==> config.mk <==
export PLATFORM = asap7
export DESIGN_NAME = pc_fetch_stage
export DESIGN_NICKNAME = d
export VERILOG_FILES = /design/src/rtl/pc_fetch_stage.sv
export SDC_FILE = /design/constraint.sdc
export NUM_CORES = 1
export LEC_CHECK = 0
export ABC_AREA = 1
export BUFFER_PORTS_ARGS = -buffer_cell BUFx2_ASAP7_75t_R
export CORE_MARGIN = 1
export CORE_UTILIZATION = 55
export CORNER = BC
export CTS_CLUSTER_SIZE = 25
export DETAILED_ROUTE_END_ITERATION = 6
export PLACE_DENSITY = 0.82
export SLEW_MARGIN = 20
export SYNTH_ARGS = -nofsm -noshare
export SYNTH_HDL_FRONTEND = slang
export SYNTH_SLANG_ARGS = --single-unit
==> constraint.sdc <==
# times in ps, capacitances in fF
create_clock -name clk -period 250 [get_ports clk]
set_input_delay 25 -clock clk [delete_from_list [all_inputs] [get_ports clk]]
set_output_delay 25 -clock clk [all_outputs]
set_load 0.5 [all_outputs]
==> src/rtl/pc_fetch_stage.sv <==
// Fetch stage: owns the PC, drives instruction memory and loads the fetch/decode
// register. Includes a BOOT/RUN/HALT sequencer and a saturating issue counter.
module pc_fetch_stage #(
  parameter int                 WIDTH     = 32,
  parameter int                 INSTR_W   = 32,
  parameter logic [WIDTH-1:0]   RESET_PC  = '0,
  parameter int                 PC_STEP   = 4,
  parameter logic [INSTR_W-1:0] HALT_WORD = '1
) (
  input  logic               clk,
  input  logic               reset,
  output logic [WIDTH-1:0]   imem_addr,
  input  logic [INSTR_W-1:0] imem_rdata,
  input  logic               stall_f,
  input  logic               flush_d,
  input  logic               branch_taken,
  input  logic [WIDTH-1:0]   branch_target,
  output logic [INSTR_W-1:0] instr_d,
  output logic [WIDTH-1:0]   pc_d,
  output logic [WIDTH-1:0]   pc_step_d,
  output logic               valid_d,
  output logic               halted,
  output logic [15:0]        fetch_count
);

  localparam logic [WIDTH-1:0] STEP = WIDTH'(PC_STEP);

  typedef enum logic [1:0] {BOOT, RUN, HALT} state_t;

  state_t           state, state_nx;
  logic [WIDTH-1:0] pc_f, pc_nx, pc_inc;
  logic             clr, load, bubble;

  assign pc_inc    = pc_f + STEP;
  assign imem_addr = pc_f;
  assign halted    = (state == HALT);

  always_comb begin
    state_nx = state;
    pc_nx    = pc_f;
    clr      = 1'b0;
    load     = 1'b0;
    bubble   = 1'b0;
    unique case (state)
      BOOT: state_nx = RUN;
      RUN: begin
        if (branch_taken) begin
          pc_nx = branch_target;
          clr   = 1'b1;
        end else if (stall_f) begin
          clr = flush_d;
        end else begin
          // A halt word is still issued; only the PC advance is suppressed.
          if (imem_rdata == HALT_WORD) state_nx = HALT;
          else                         pc_nx    = pc_inc;
          clr  = flush_d;
          load = !flush_d;
        end
      end
      HALT: begin
        if (branch_taken) begin
          pc_nx    = branch_target;
          clr      = 1'b1;
          state_nx = RUN;
        end else if (flush_d) begin
          clr = 1'b1;
        end else begin
          bubble = !stall_f;
        end
      end
      default: state_nx = BOOT;
    endcase
  end

  always_ff @(posedge clk or negedge reset) begin
    if (!reset) begin
      state <= BOOT;
      pc_f  <= RESET_PC;
    end else begin
      state <= state_nx;
      pc_f  <= pc_nx;
    end
  end

  always_ff @(posedge clk or negedge reset) begin
    if (!reset) begin
      instr_d   <= '0;
      pc_d      <= '0;
      pc_step_d <= '0;
      valid_d   <= 1'b0;
    end else if (clr) begin
      instr_d   <= '0;
      pc_d      <= '0;
      pc_step_d <= '0;
      valid_d   <= 1'b0;
    end else if (load) begin
      instr_d   <= imem_rdata;
      pc_d      <= pc_f;
      pc_step_d <= pc_inc;
      valid_d   <= 1'b1;
    end else if (bubble) begin
      valid_d   <= 1'b0;
    end
  end

  always_ff @(posedge clk or negedge reset) begin
    if (!reset)                               fetch_count <= '0;
    else if (load && (fetch_count != 16'hFFFF)) fetch_count <= fetch_count + 16'd1;
  end

endmodule

# Word-level counts from Yosys, hierarchy flattened
# Cells that the tools add are included.
dict set report totals {
  out_inout_bits 146
  input_bits 69
  ff_bits 147
  word_cells 57
}
dict set report op_classes {
  n_reduce_logical 9
  n_eq_ne 10
  addsub 2
  muxes 29
}
# op n
set ops {}
lappend ops {{$mux W32} 10}
lappend ops {{$pmux W32 S2} 1}
lappend ops {{$add A32 B3 Y32 const B} 1}
lappend ops {{$eq A32 B32 Y1 const B} 1}
lappend ops {{$add A16 B1 Y16 const B} 1}
lappend ops {{$ne A16 B16 Y1 const B} 1}
lappend ops {{$mux W1} 12}
lappend ops {{$mux W2} 4}
lappend ops {{$ne A2 B2 Y1 const B} 4}
lappend ops {{$reduce_and A4 Y1} 2}
lappend ops {{$ne A3 B3 Y1 const B} 2}
lappend ops {{$pmux W2 S3} 1}
lappend ops {{$reduce_bool A2 Y1} 2}
lappend ops {{$reduce_bool A3 Y1} 1}
lappend ops {{$eq A2 B1 Y1 const B} 1}
lappend ops {{$eq A2 B2 Y1 const B} 1}
lappend ops {{$logic_not A1 Y1} 2}
lappend ops {{$logic_not A2 Y1} 1}
lappend ops {{$pmux W1 S2} 1}
lappend ops {{$logic_and A1 B1 Y1} 1}

# Logic depth before layout (Yosys ltp)
# Gate-level depths: netlist (run 1).
dict set report logic_depth {
  ltp_word 7
  depth_mapped 10
  ltp_nobuf 10
}

# Worst setup path before layout (run 1)
# OpenSTA, ideal clock, no wires.
dict set report synth_path {
  path_type {flip-flop to flip-flop}
  startpoint {register pc_f[2], in the netlist imem_addr[2]}
  endpoint {register pc_f[23], in the netlist imem_addr[23]}
  synth_period_minus_slack_ps 212.7
  t_arrival_ps 197.7
  slack_ps 37.3
  t_required_ps 235.0
  setup_time_ps 15.0
  path_stages_with_launch 10
  n_path_buf 0
  cell_sequence {DFFASRHQNx1 -> NOR2x2 -> NAND2x2 -> NOR2x2 -> NAND2x2 -> NOR2x2 -> XOR2x2 -> OAI21x1 -> NAND2x1 -> NAND2x1}
}
dict set report synth_via {
  elab_chain_cells 5
}
# item line
set synth_lines {}
lappend synth_lines {{start: declaration} 31} ;# logic [WIDTH-1:0] pc_f, pc_nx, pc_inc;
lappend synth_lines {{start signal: assignment} 81} ;# pc_f <= pc_nx;
lappend synth_lines {{$add A32 B3 Y32} 34} ;# assign pc_inc = pc_f + STEP;
lappend synth_lines {{$mux W32} 54} ;# if (imem_rdata == HALT_WORD) state_nx = HALT;
lappend synth_lines {{$mux W32} 50} ;# end else if (stall_f) begin
lappend synth_lines {{$mux W32} 47} ;# if (branch_taken) begin
lappend synth_lines {{$pmux W32 S2} 44} ;# unique case (state)
# Every way passes these cells. The select of a mux whose other input is x is not followed.
# A chain may end at the register's enable or synchronous reset.

# Final worst setup path (run 1)
dict set report layout_path {
  startpoint {register state[0]}
  endpoint {register instr_d[27]}
}
dict set report layout_via {
  elab_chain_cells 3
  elab_cells_between_ends 6
  classes_between {2 x eq/ne; 3 x mux; 1 x reduce/logical}
}
# item line
set layout_lines {}
lappend layout_lines {{start: declaration} 30} ;# state_t state, state_nx;
lappend layout_lines {{start signal: assignment} 80} ;# state <= state_nx;
lappend layout_lines {{$eq A2 B2 Y1 / $eq A2 B1 Y1 (equally long branches)} 44}
lappend layout_lines {{$pmux W1 S2 / $mux W1 (equally long branches)} 44}
lappend layout_lines {{$mux W32 / $reduce_bool A2 Y1 (equally long branches)} -}
lappend layout_lines {{end signal: assignment} 97} ;# instr_d <= imem_rdata;
lappend layout_lines {{end: declaration} 18} ;# output logic [INSTR_W-1:0] instr_d,
# Several ways; a longest one is shown, not always the timed one.

==> results of run 1 <==
[worst paths after layout]
check / endpoint / cells after the start / startpoint
setup / recovery: instr_d[27] / 8 / state[0]
hold / removal: instr_d[3] / 4 / imem_rdata[3]
setup reg to reg: instr_d[27] / 8 / state[0]
hold reg to reg: pc_step_d[7] / 1 / pc_step_d[7]
max in group asynchronous: instr_d[27] / 4 / reset
min in group asynchronous: pc_step_d[23] / 4 / reset
[cell usage in the layout (no fill, tap or decap), drive strengths merged]
master	synthesis	routed
CKINVDC	0	2
OR2	2	2
AO32	72	72
NAND3	7	7
INV	164	176
OAI21	61	61
TIEHI	1	145
NAND2	111	111
AO221	1	1
BUF	47	391
NOR2	59	59
OR4	3	3
OR3	1	1
AOI211	2	2
DFFASRHQN	145	145
AND3	17	17
AO22	3	3
OA21	2	2
NOR3	7	7
OAI22	19	19
XOR2	30	30
AO21	22	22
AOI21	20	20
AND2	21	21
[routing by layer]
layer | routed length [um] | up-vias
M1 | - | 3493
M4 | 419 | 143
M6 | 0 | 0
M3 | 1450 | 859
M5 | 111 | 0
M2 | 913 | 5032
M7 | 0 | -
[power breakdown]
part / internal (mW) / leakage [nW] / switching, mW / total, mW
logic: 0.299 / 55.0 / 0.329 / 0.628
registers: 0.709 / 15.6 / 0.0810 / 0.790
clock network: 0.440 / 4.41 / 0.395 / 0.836
[sequential cells by signal (all words and copies together) (netlist names)]
register	count
imem_addr	32
instr_d	32
pc_d	32
pc_step_d	30
fetch_count	16
state	2
valid_d	1
[metrics by stage]
stage	power, mW	setup slack, ps	hold slack [ps]	instance area [um2]
after floorplan	1.19	37.3	8.10	123
after global placement	1.37	24.3	37.4	139
after detailed placement	1.38	19.9	37.9	139
after CTS	2.25	22.8	0.00522	154
after global routing	2.32	3.12	0.105	155
final	2.25	7.57	1.54	155
[area by class of cell]
| class | instances | area share [%] |
|---|---|---|
| clock inverters | 14 | 1.09 |
| tie cells | 145 | 4.09 |
| multi-input cells | 460 | 32.4 |
| clock buffers | 18 | 2.32 |
| flip-flops and latches | 145 | 35.5 |
| well taps | 106 | 2.00 |
| repair buffers | 373 | 17.9 |
| inverters | 164 | 4.71 |
[timing repair]
action / in CTS / in global routing
endpoints found under the hold margin: 104 / 6
hold buffers: 133 / 6
setup buffers: 0 / 0
[cells by family after synthesis]
kind of cell           count (synthesis)  share of synthesized area, %
AO/OA/AOI/OAI                        202                          20.3
XOR/XNOR                              30                          4.14
buffers and inverters                211                          9.53
flip-flops                           145                          47.3
other                                  1                        0.0376
AND/OR/NAND/NOR                      228                          18.7
[worst max-delay path: cells and delay by family (launching register included)]
family | cells | cell delay (ps)
and+or+nand+nor | 3 | 58
DFF | 1 | 48
AOI/OAI and AO/OA | 1 | 41
buffers and inverters | 4 | 67
==> metrics.cfg, run 1 <==
[power]
pwr_density_cell_nw_per_um2 = 14500
leakage_nw = 75.0
vdd_ir_drop_max_mv = 6.36

[synthesis]
synthArstFlopShare_pct = 100
synth.distinct_cells = 33
ys.flop_type = DFFASRHQNx1
syn-cell-area_um2 = 116
synth-seq-cells = 145
yosysWarnings = 1
synth_top_area_share_pct = 47.3
avgSynthCellArea_um2 = 0.142
synth_cells = 817
synth.most_common_cell = INVx1
synth_area_leaders = DFFASRHQNx1 (47%), NAND2x1 (8.1%), AO32x1 (7.2%), OAI21x1 (6.1%), INVx1 (5.9%)
yosys.area.top_type = DFFASRHQNx1
ys_top_cells_by_count = INVx1 (158), DFFASRHQNx1 (145), NAND2x1 (107)
yosysSeqAreaShare_pct = 47.3

[worst_setup_path]
worstSetupPathType = reg -> reg
worst-r2r-setup-slack_ps = 8
cp_slowest_stage_delay_ps = 48
crit_chain = INVx1, NAND2x1, INVx2, AND2x4, NOR2x1, BUFx3, AO32x1, BUFx2
path_max_fanout = 45
crit_path_start_kind = flip-flop
end_kind = flip-flop
slowest_stage = DFFASRHQNx1
worstPathArrival_ps = 300
required_ps = 308

[sta]
min_period_ps = 242
setup-violations-final = 0
relSlewSlack_pct = 52.5
rsz0062_at_grt = no
min_period_over_period_pct = 97.0
fmax_mhz = 4120
fin_setup_tns_ps = 0
finalHoldViolCount = 0
worst_pin_slew_ps = 152
finalClockSkew_ps = 4.16
slew_viol_final = 0

[floorplan]
die_h_um = 16.5
start_util_pct = 56.1
die_w_um = 16.5
die_area_um2 = 274
ios = 215
rows = 53
coreArea_um2 = 207

[job]
maxCapViolCount = 0

[final_layout]
areaGrowthSynthToFinish_pct = 33.2
diodes = 0
n_fill_cell = 981
multi_input_area_um2 = 50.2
final_cells = 1425
nets = 1375
drive_gt1_share_pct = 36.2
utilization_pct = 74.8
seq_area_um2 = 55.0

[route]
first_pass_iters = 4
num_vias = 9527
ant_nets = 0
drt_iter0_markers = 315
routedWlPerCell_um = 2.03
viasPerCell = 6.69
drt_wl_total_mm = 2.89
drc_errors = 0

[worst_hold_path]
worst_hold_path_type = in -> reg

[grt]
overflow = 0
grtUsageTotal_pct = 12.6
use_m2_pct = 27.9
use_m3_pct = 25.7
grt_start_max_net_pins = 74
grt_pass1_wl_mm = 4.50
use_m4_pct = 4.88
grt_pass1_vias = 8881
busiest_layer = M2

[clocking]
cts.sinks = 145
cts_tree = built
cts_buffers = 17
clockBufferDepth = 2
clk_latency_ps = 63
htree_levels = 4
clock-root-buffer = BUFx4
ctsResizeCount = 0
clk_pin_slew_ps = 14

[place]
gp_congestion = 0.562
dp.cells = 1254
hpwl_mm = 2.00
io_buffers = 214

[run_status]
outcome = finished, final reports clean

No activity file was read; power rests on OpenSTA's default activity.
==> run 2: changes to the inputs <==
--- a/config.mk
+++ b/config.mk
@@ -12,7 +12,7 @@
 export CORNER = BC
 export CTS_CLUSTER_SIZE = 25
 export DETAILED_ROUTE_END_ITERATION = 6
-export PLACE_DENSITY = 0.82
+export PLACE_DENSITY = 0.89
 export SLEW_MARGIN = 20
 export SYNTH_ARGS = -nofsm -noshare
 export SYNTH_HDL_FRONTEND = slang
==> run 2 against run 1 <==
Routed wire length rose by 4.3%; sequential share of layout area about the same; non-clock buffer count shrank 5; combinational power grew 0.8%; clock power grew 9.9%; register-to-register slack hardly changed; cell area is essentially flat.
==> metrics.cfg, run 2 (synthesis gave the netlist of run 1 again) <==
[grt]
grt_pass1_wl_mm = 4.78
grtUsageTotal_pct = 13.4
overflow = 0
grt_pass1_vias = 9275
grt_start_max_net_pins = 74

[power]
power_frac_seq_pct = 33.8
power_mw = 2.34
sw_frac_of_total_pct = 32.7
p_sw_mw = 0.767
leakage_nw = 75.5
pwr_density_cell_nw_per_um2 = 15100
comb_power_share_pct = 27.0
intPower_mw = 1.58
p_clk_share_pct = 39.2
vdd_ir_drop_max_mv = 6.67

[route]
drt_iter0_markers = 271
drt_wl_total_mm = 3.02
route.m4.wl_um = 454
drc_errors = 0
ant_nets = 0
viasPerCell = 6.87
wl_m2_um = 903
first_pass_iters = 4
wl_m3_mm = 1.55
num_vias = 9755
routedWlPerCell_um = 2.13

[worst_setup_path]
r2r_end = instr_d[10]
required_ps = 297
path_max_fanout = 44
crit_chain = INVx1, NAND2x1, INVx3, AND2x4, NOR2x1, BUFx4f, AO32x1, BUFx2
worst-r2r-cell-count = 8
end_kind = flip-flop
worstPathArrival_ps = 290
worst-r2r-setup-slack_ps = 8
slowest_stage = DFFASRHQNx1
crit_path_start_kind = flip-flop
cp_slowest_stage_delay_ps = 47
worstSetupPathType = reg -> reg
r2r_start = state[0]

[floorplan]
die_w_um = 16.5
ios = 215
die_area_um2 = 274
start_util_pct = 56.1
rows = 53
die_h_um = 16.5
coreArea_um2 = 207

[sta]
setup-violations-final = 0
min_period_ps = 242
finalHoldViolCount = 0
rsz0062_at_grt = no
slew_viol_final = 0
fmax_mhz = 4120
min_period_over_period_pct = 97.0
whs_ps = 2.51
worst_pin_slew_ps = 109
relSlewSlack_pct = 66.0
finalClockSkew_ps = 4.44
fin_setup_tns_ps = 0

[job]
maxCapViolCount = 0

[place]
io_buffers = 214
hpwl_mm = 2.08
dp.cells = 1255
place_area_um2 = 140
gp_congestion = 0.569

[final_layout]
final_cells = 1419
diodes = 0
final_common_cell = BUFx2
nets = 1370
drive_gt1_share_pct = 35.9
layout_common_cells = BUFx2 (348), INVx1 (158), DFFASRHQNx1 (145), TIEHIx1 (145), NAND2x1 (107)
n_fill_cell = 927
final_area_um2 = 155
areaGrowthSynthToFinish_pct = 33.1

[clocking]
clk_pin_slew_ps = 13
cts_buffers = 17
clock-root-buffer = BUFx4
clk_latency_ps = 63
clockBufferDepth = 2
htree_levels = 4
cts_tree = built
cts.sinks = 145

[run_status]
outcome = finished, final reports clean

[worst_hold_path]
hold_start = branch_target[21]
hold_depth = 6
worst_hold_path_type = in -> reg
hold_path_end = imem_addr[21]

run 2: changes by cell type in the layout (fill, tap and decap cells not counted), sizes merged:
cell / previous run / this run
INV: 176 / 169
CKINVDC: 2 / 0
BUF: 391 / 394
run 2: what timing repair did:
| action | CTS | global route |
|---|---|---|
| setup buffers | 0 | 0 |
| setup endpoints to repair | 0 | 19 |
| hold buffers | 132 | 1 |
| hold endpoints to repair | 90 | 1 |
| gates resized for setup | 0 | 3 |
run 2: final cells by class:
| type | count | area (um2) | area share (%) |
|---|---|---|---|
| flip-flops and latches | 145 | 55.0 | 35.5 |
| well taps | 106 | 3.09 | 2.00 |
| clock inverters | 5 | 0.437 | 0.283 |
| multi-input cells | 460 | 50.2 | 32.4 |
| repair buffers | 368 | 27.4 | 17.7 |
| inverters | 164 | 7.30 | 4.72 |
| clock buffers | 26 | 5.03 | 3.25 |
| tie cells | 145 | 6.34 | 4.10 |
run 2: power by group through the flow:
stage	sequential, mW	clock (mW)	combinational, mW
2_1_floorplan	0.794	0	0.397
3_3_place_gp	0.800	0	0.574
3_5_place_dp	0.802	0	0.580
4_1_cts	0.789	0.921	0.626
5_1_grt	0.796	0.948	0.661
6_report	0.792	0.919	0.633
run 2: worst max-delay path, delay by kind of cell (launching register included):
kind,cells,cell delay (ps)
buffers and inverters,4,75
and+or+nand+nor,3,64
DFF,1,47
AOI/OAI and AO/OA,1,27
run 2: routing by layer:
metal | track usage, % | share of wire [%]
M7 | 0 | 0
M6 | 0 | 0
M5 | 3.42 | 3.6
M4 | 5.51 | 15
M3 | 28.1 | 51
M2 | 28.9 | 30
run 2: how the worst max path moves through the flow:
stage	startpoint	to	slack (ps)	depth (start not counted)
2_1_floorplan	imem_addr[2]	imem_addr[23]	37	9
3_3_place_gp	state[0]	fetch_count[7]	25	8
3_5_place_dp	state[0]	fetch_count[7]	21	8
4_1_cts	state[0]	instr_d[6]	9	8
5_1_grt	state[0]	instr_d[10]	3	8
6_report	state[0]	instr_d[10]	8	8
run 2: stage by stage:
step	util (%)	setup WS (ps)
after global placement	67.4	24.9
final	74.7	7.55
after floorplan	-	37.3
after global routing	74.7	3.29
after detailed placement	67.4	20.6
after CTS	74.7	8.97
==> run 3: changes to the inputs <==
--- a/config.mk
+++ b/config.mk
@@ -13,6 +13,7 @@
 export CTS_CLUSTER_SIZE = 25
 export DETAILED_ROUTE_END_ITERATION = 6
 export PLACE_DENSITY = 0.89
+export RECOVER_POWER = 50
 export SLEW_MARGIN = 20
 export SYNTH_ARGS = -nofsm -noshare
 export SYNTH_HDL_FRONTEND = slang
==> run 3 against run 2 <==
Routed wire length barely moved; critical path depth did not move; sequential share of layout area barely moved; total power barely moved; sequential power barely moved; register-to-register slack got worse by 3 ps; cell area fell by 0.12%; clock power barely moved; largest power group unchanged; die area did not move; first-iteration DRC count rose by 8.5%.
==> metrics.cfg, run 3 (synthesis gave the netlist of run 1 again) <==
[run_status]
outcome = finished, final reports clean

[final_layout]
drive_gt1_share_pct = 35.9
diodes = 0
nets = 1370
layout_common_cells = BUFx2 (353), INVx1 (158), DFFASRHQNx1 (145), TIEHIx1 (145), NAND2x1 (107)
multi_input_area_um2 = 50.2
areaGrowthSynthToFinish_pct = 32.9
final_common_cell = BUFx2
n_fill_cell = 934
final_area_um2 = 155
seq_area_um2 = 55.0

[sta]
slew_viol_final = 0
min_period_over_period_pct = 98.0
setup-violations-final = 0
rsz0062_at_grt = no
fmax_mhz = 4080
finalHoldViolCount = 0
min_period_ps = 245
fin_setup_tns_ps = 0
finalClockSkew_ps = 4.52
worst_pin_slew_ps = 128
relSlewSlack_pct = 59.9

[clocking]
cts.sinks = 145
cts_buffers = 17
clk_latency_ps = 63
cts_setup_buffers = 0
htree_levels = 4
clk_pin_slew_ps = 13
cts_tree = built
clockBufferDepth = 2
clock-root-buffer = BUFx4

[power]
vdd_ir_drop_max_mv = 6.69
pwr_density_cell_nw_per_um2 = 15200
leakage_nw = 75.3

[worst_setup_path]
slowest_stage = DFFASRHQNx1
worstSetupPathType = reg -> reg
worst-r2r-setup-slack_ps = 5
crit_chain = INVx1, NAND2x1, INVx3, AND2x4, NOR2x1, BUFx4f, AO32x1, BUFx2
cp_slowest_stage_delay_ps = 47
r2r_start = state[0]
required_ps = 297
worstPathArrival_ps = 292
r2r_end = instr_d[10]
crit_path_start_kind = flip-flop
end_kind = flip-flop
endpoint = instr_d[10]
worst-r2r-cell-count = 8
path_max_fanout = 44
cp-startpoint = state[0]

[job]
maxCapViolCount = 0

[floorplan]
die_area_um2 = 274
start_util_pct = 56.1
die_w_um = 16.5
rows = 53
ios = 215
die_h_um = 16.5
coreArea_um2 = 207

[place]
hpwl_mm = 2.08
io_buffers = 214
gp_congestion = 0.569
place_area_um2 = 140

[grt]
grt_pass1_vias = 9275
overflow = 0
grt_start_max_net_pins = 74
grtUsageTotal_pct = 13.4
grt_pass1_wl_mm = 4.78

[route]
drt_iter0_markers = 294
viasPerCell = 6.87
drc_errors = 0
drt_wl_total_mm = 3.02
ant_nets = 0
first_pass_iters = 4
routedWlPerCell_um = 2.13
num_vias = 9745

[worst_hold_path]
worst_hold_path_type = in -> reg

==> run 3: changes by cell type in the layout (fill, tap and decap cells not counted) <==
cell    delta
BUFx2      +5
BUFx6f     -2
BUFx3      -3
==> run 3: critical path: cells and delay by family, from the launching register on <==
| family | cells | cell delay, ps |
|---|---|---|
| buffers and inverters | 4 | 73 |
| and+or+nand+nor | 3 | 64 |
| DFF | 1 | 47 |
| AOI/OAI and AO/OA | 1 | 28 |
==> run 3: timing repair <==
item                       CTS  global route
hold endpoints to repair    90             1
resized for setup            0             3
setup endpoints to repair    0            19
hold buffers               132             1
==> run 3: through the flow <==
stage          cells  hold WS, ps  utilization (%)  total power, mW  setup slack, ps
4_1_cts         1418        0.121             74.7             2.34             8.97
3_5_place_dp    1255         34.7             67.4             1.38             20.6
5_1_grt         1419        0.164             74.6             2.40             3.29
3_3_place_gp    1255         35.3             67.4             1.37             24.9
2_1_floorplan    961         8.10                -             1.19             37.3
6_report        1419         2.52             74.6             2.34             5.00
==> run 3: cell type report <==
class                   instances  share of cell area (%)
inverters                     164                    4.73
multi-input cells             460                    32.5
clock inverters                 5                   0.283
well taps                     106                    2.00
repair buffers                368                    17.6
flip-flops and latches        145                    35.6
clock buffers                  26                    3.25
tie cells                     145                    4.10
==> run 3: how the worst min path moves through the flow <==
stage	start	cells after the start	to
6_report	branch_target[21]	6	imem_addr[21]
5_1_grt	branch_target[6]	5	imem_addr[6]
4_1_cts	imem_rdata[2]	4	instr_d[2]
3_5_place_dp	reset	1	pc_step_d[26]
3_3_place_gp	reset	1	pc_d[19]
2_1_floorplan	reset	0	fetch_count[0]
==> run 3: where the power goes <==
| part | internal (mW) | switching [mW] | total [mW] |
|---|---|---|---|
| registers | 0.710 | 0.0819 | 0.792 |
| logic | 0.297 | 0.334 | 0.631 |
| clock network | 0.568 | 0.352 | 0.921 |
| total | 1.58 | 0.768 | 2.34 |
==> run 3: routing by layer <==
| layer | up-vias | global-route usage (%) | wire length [um] |
|---|---|---|---|
| M7 | - | 0 | 0 |
| M6 | 0 | 0 | 0 |
| M5 | 0 | 3.42 | 110 |
| M4 | 156 | 5.51 | 465 |
| M3 | 969 | 28.1 | 1540 |
| M2 | 5138 | 28.9 | 901 |
| M1 | 3482 | - | - |
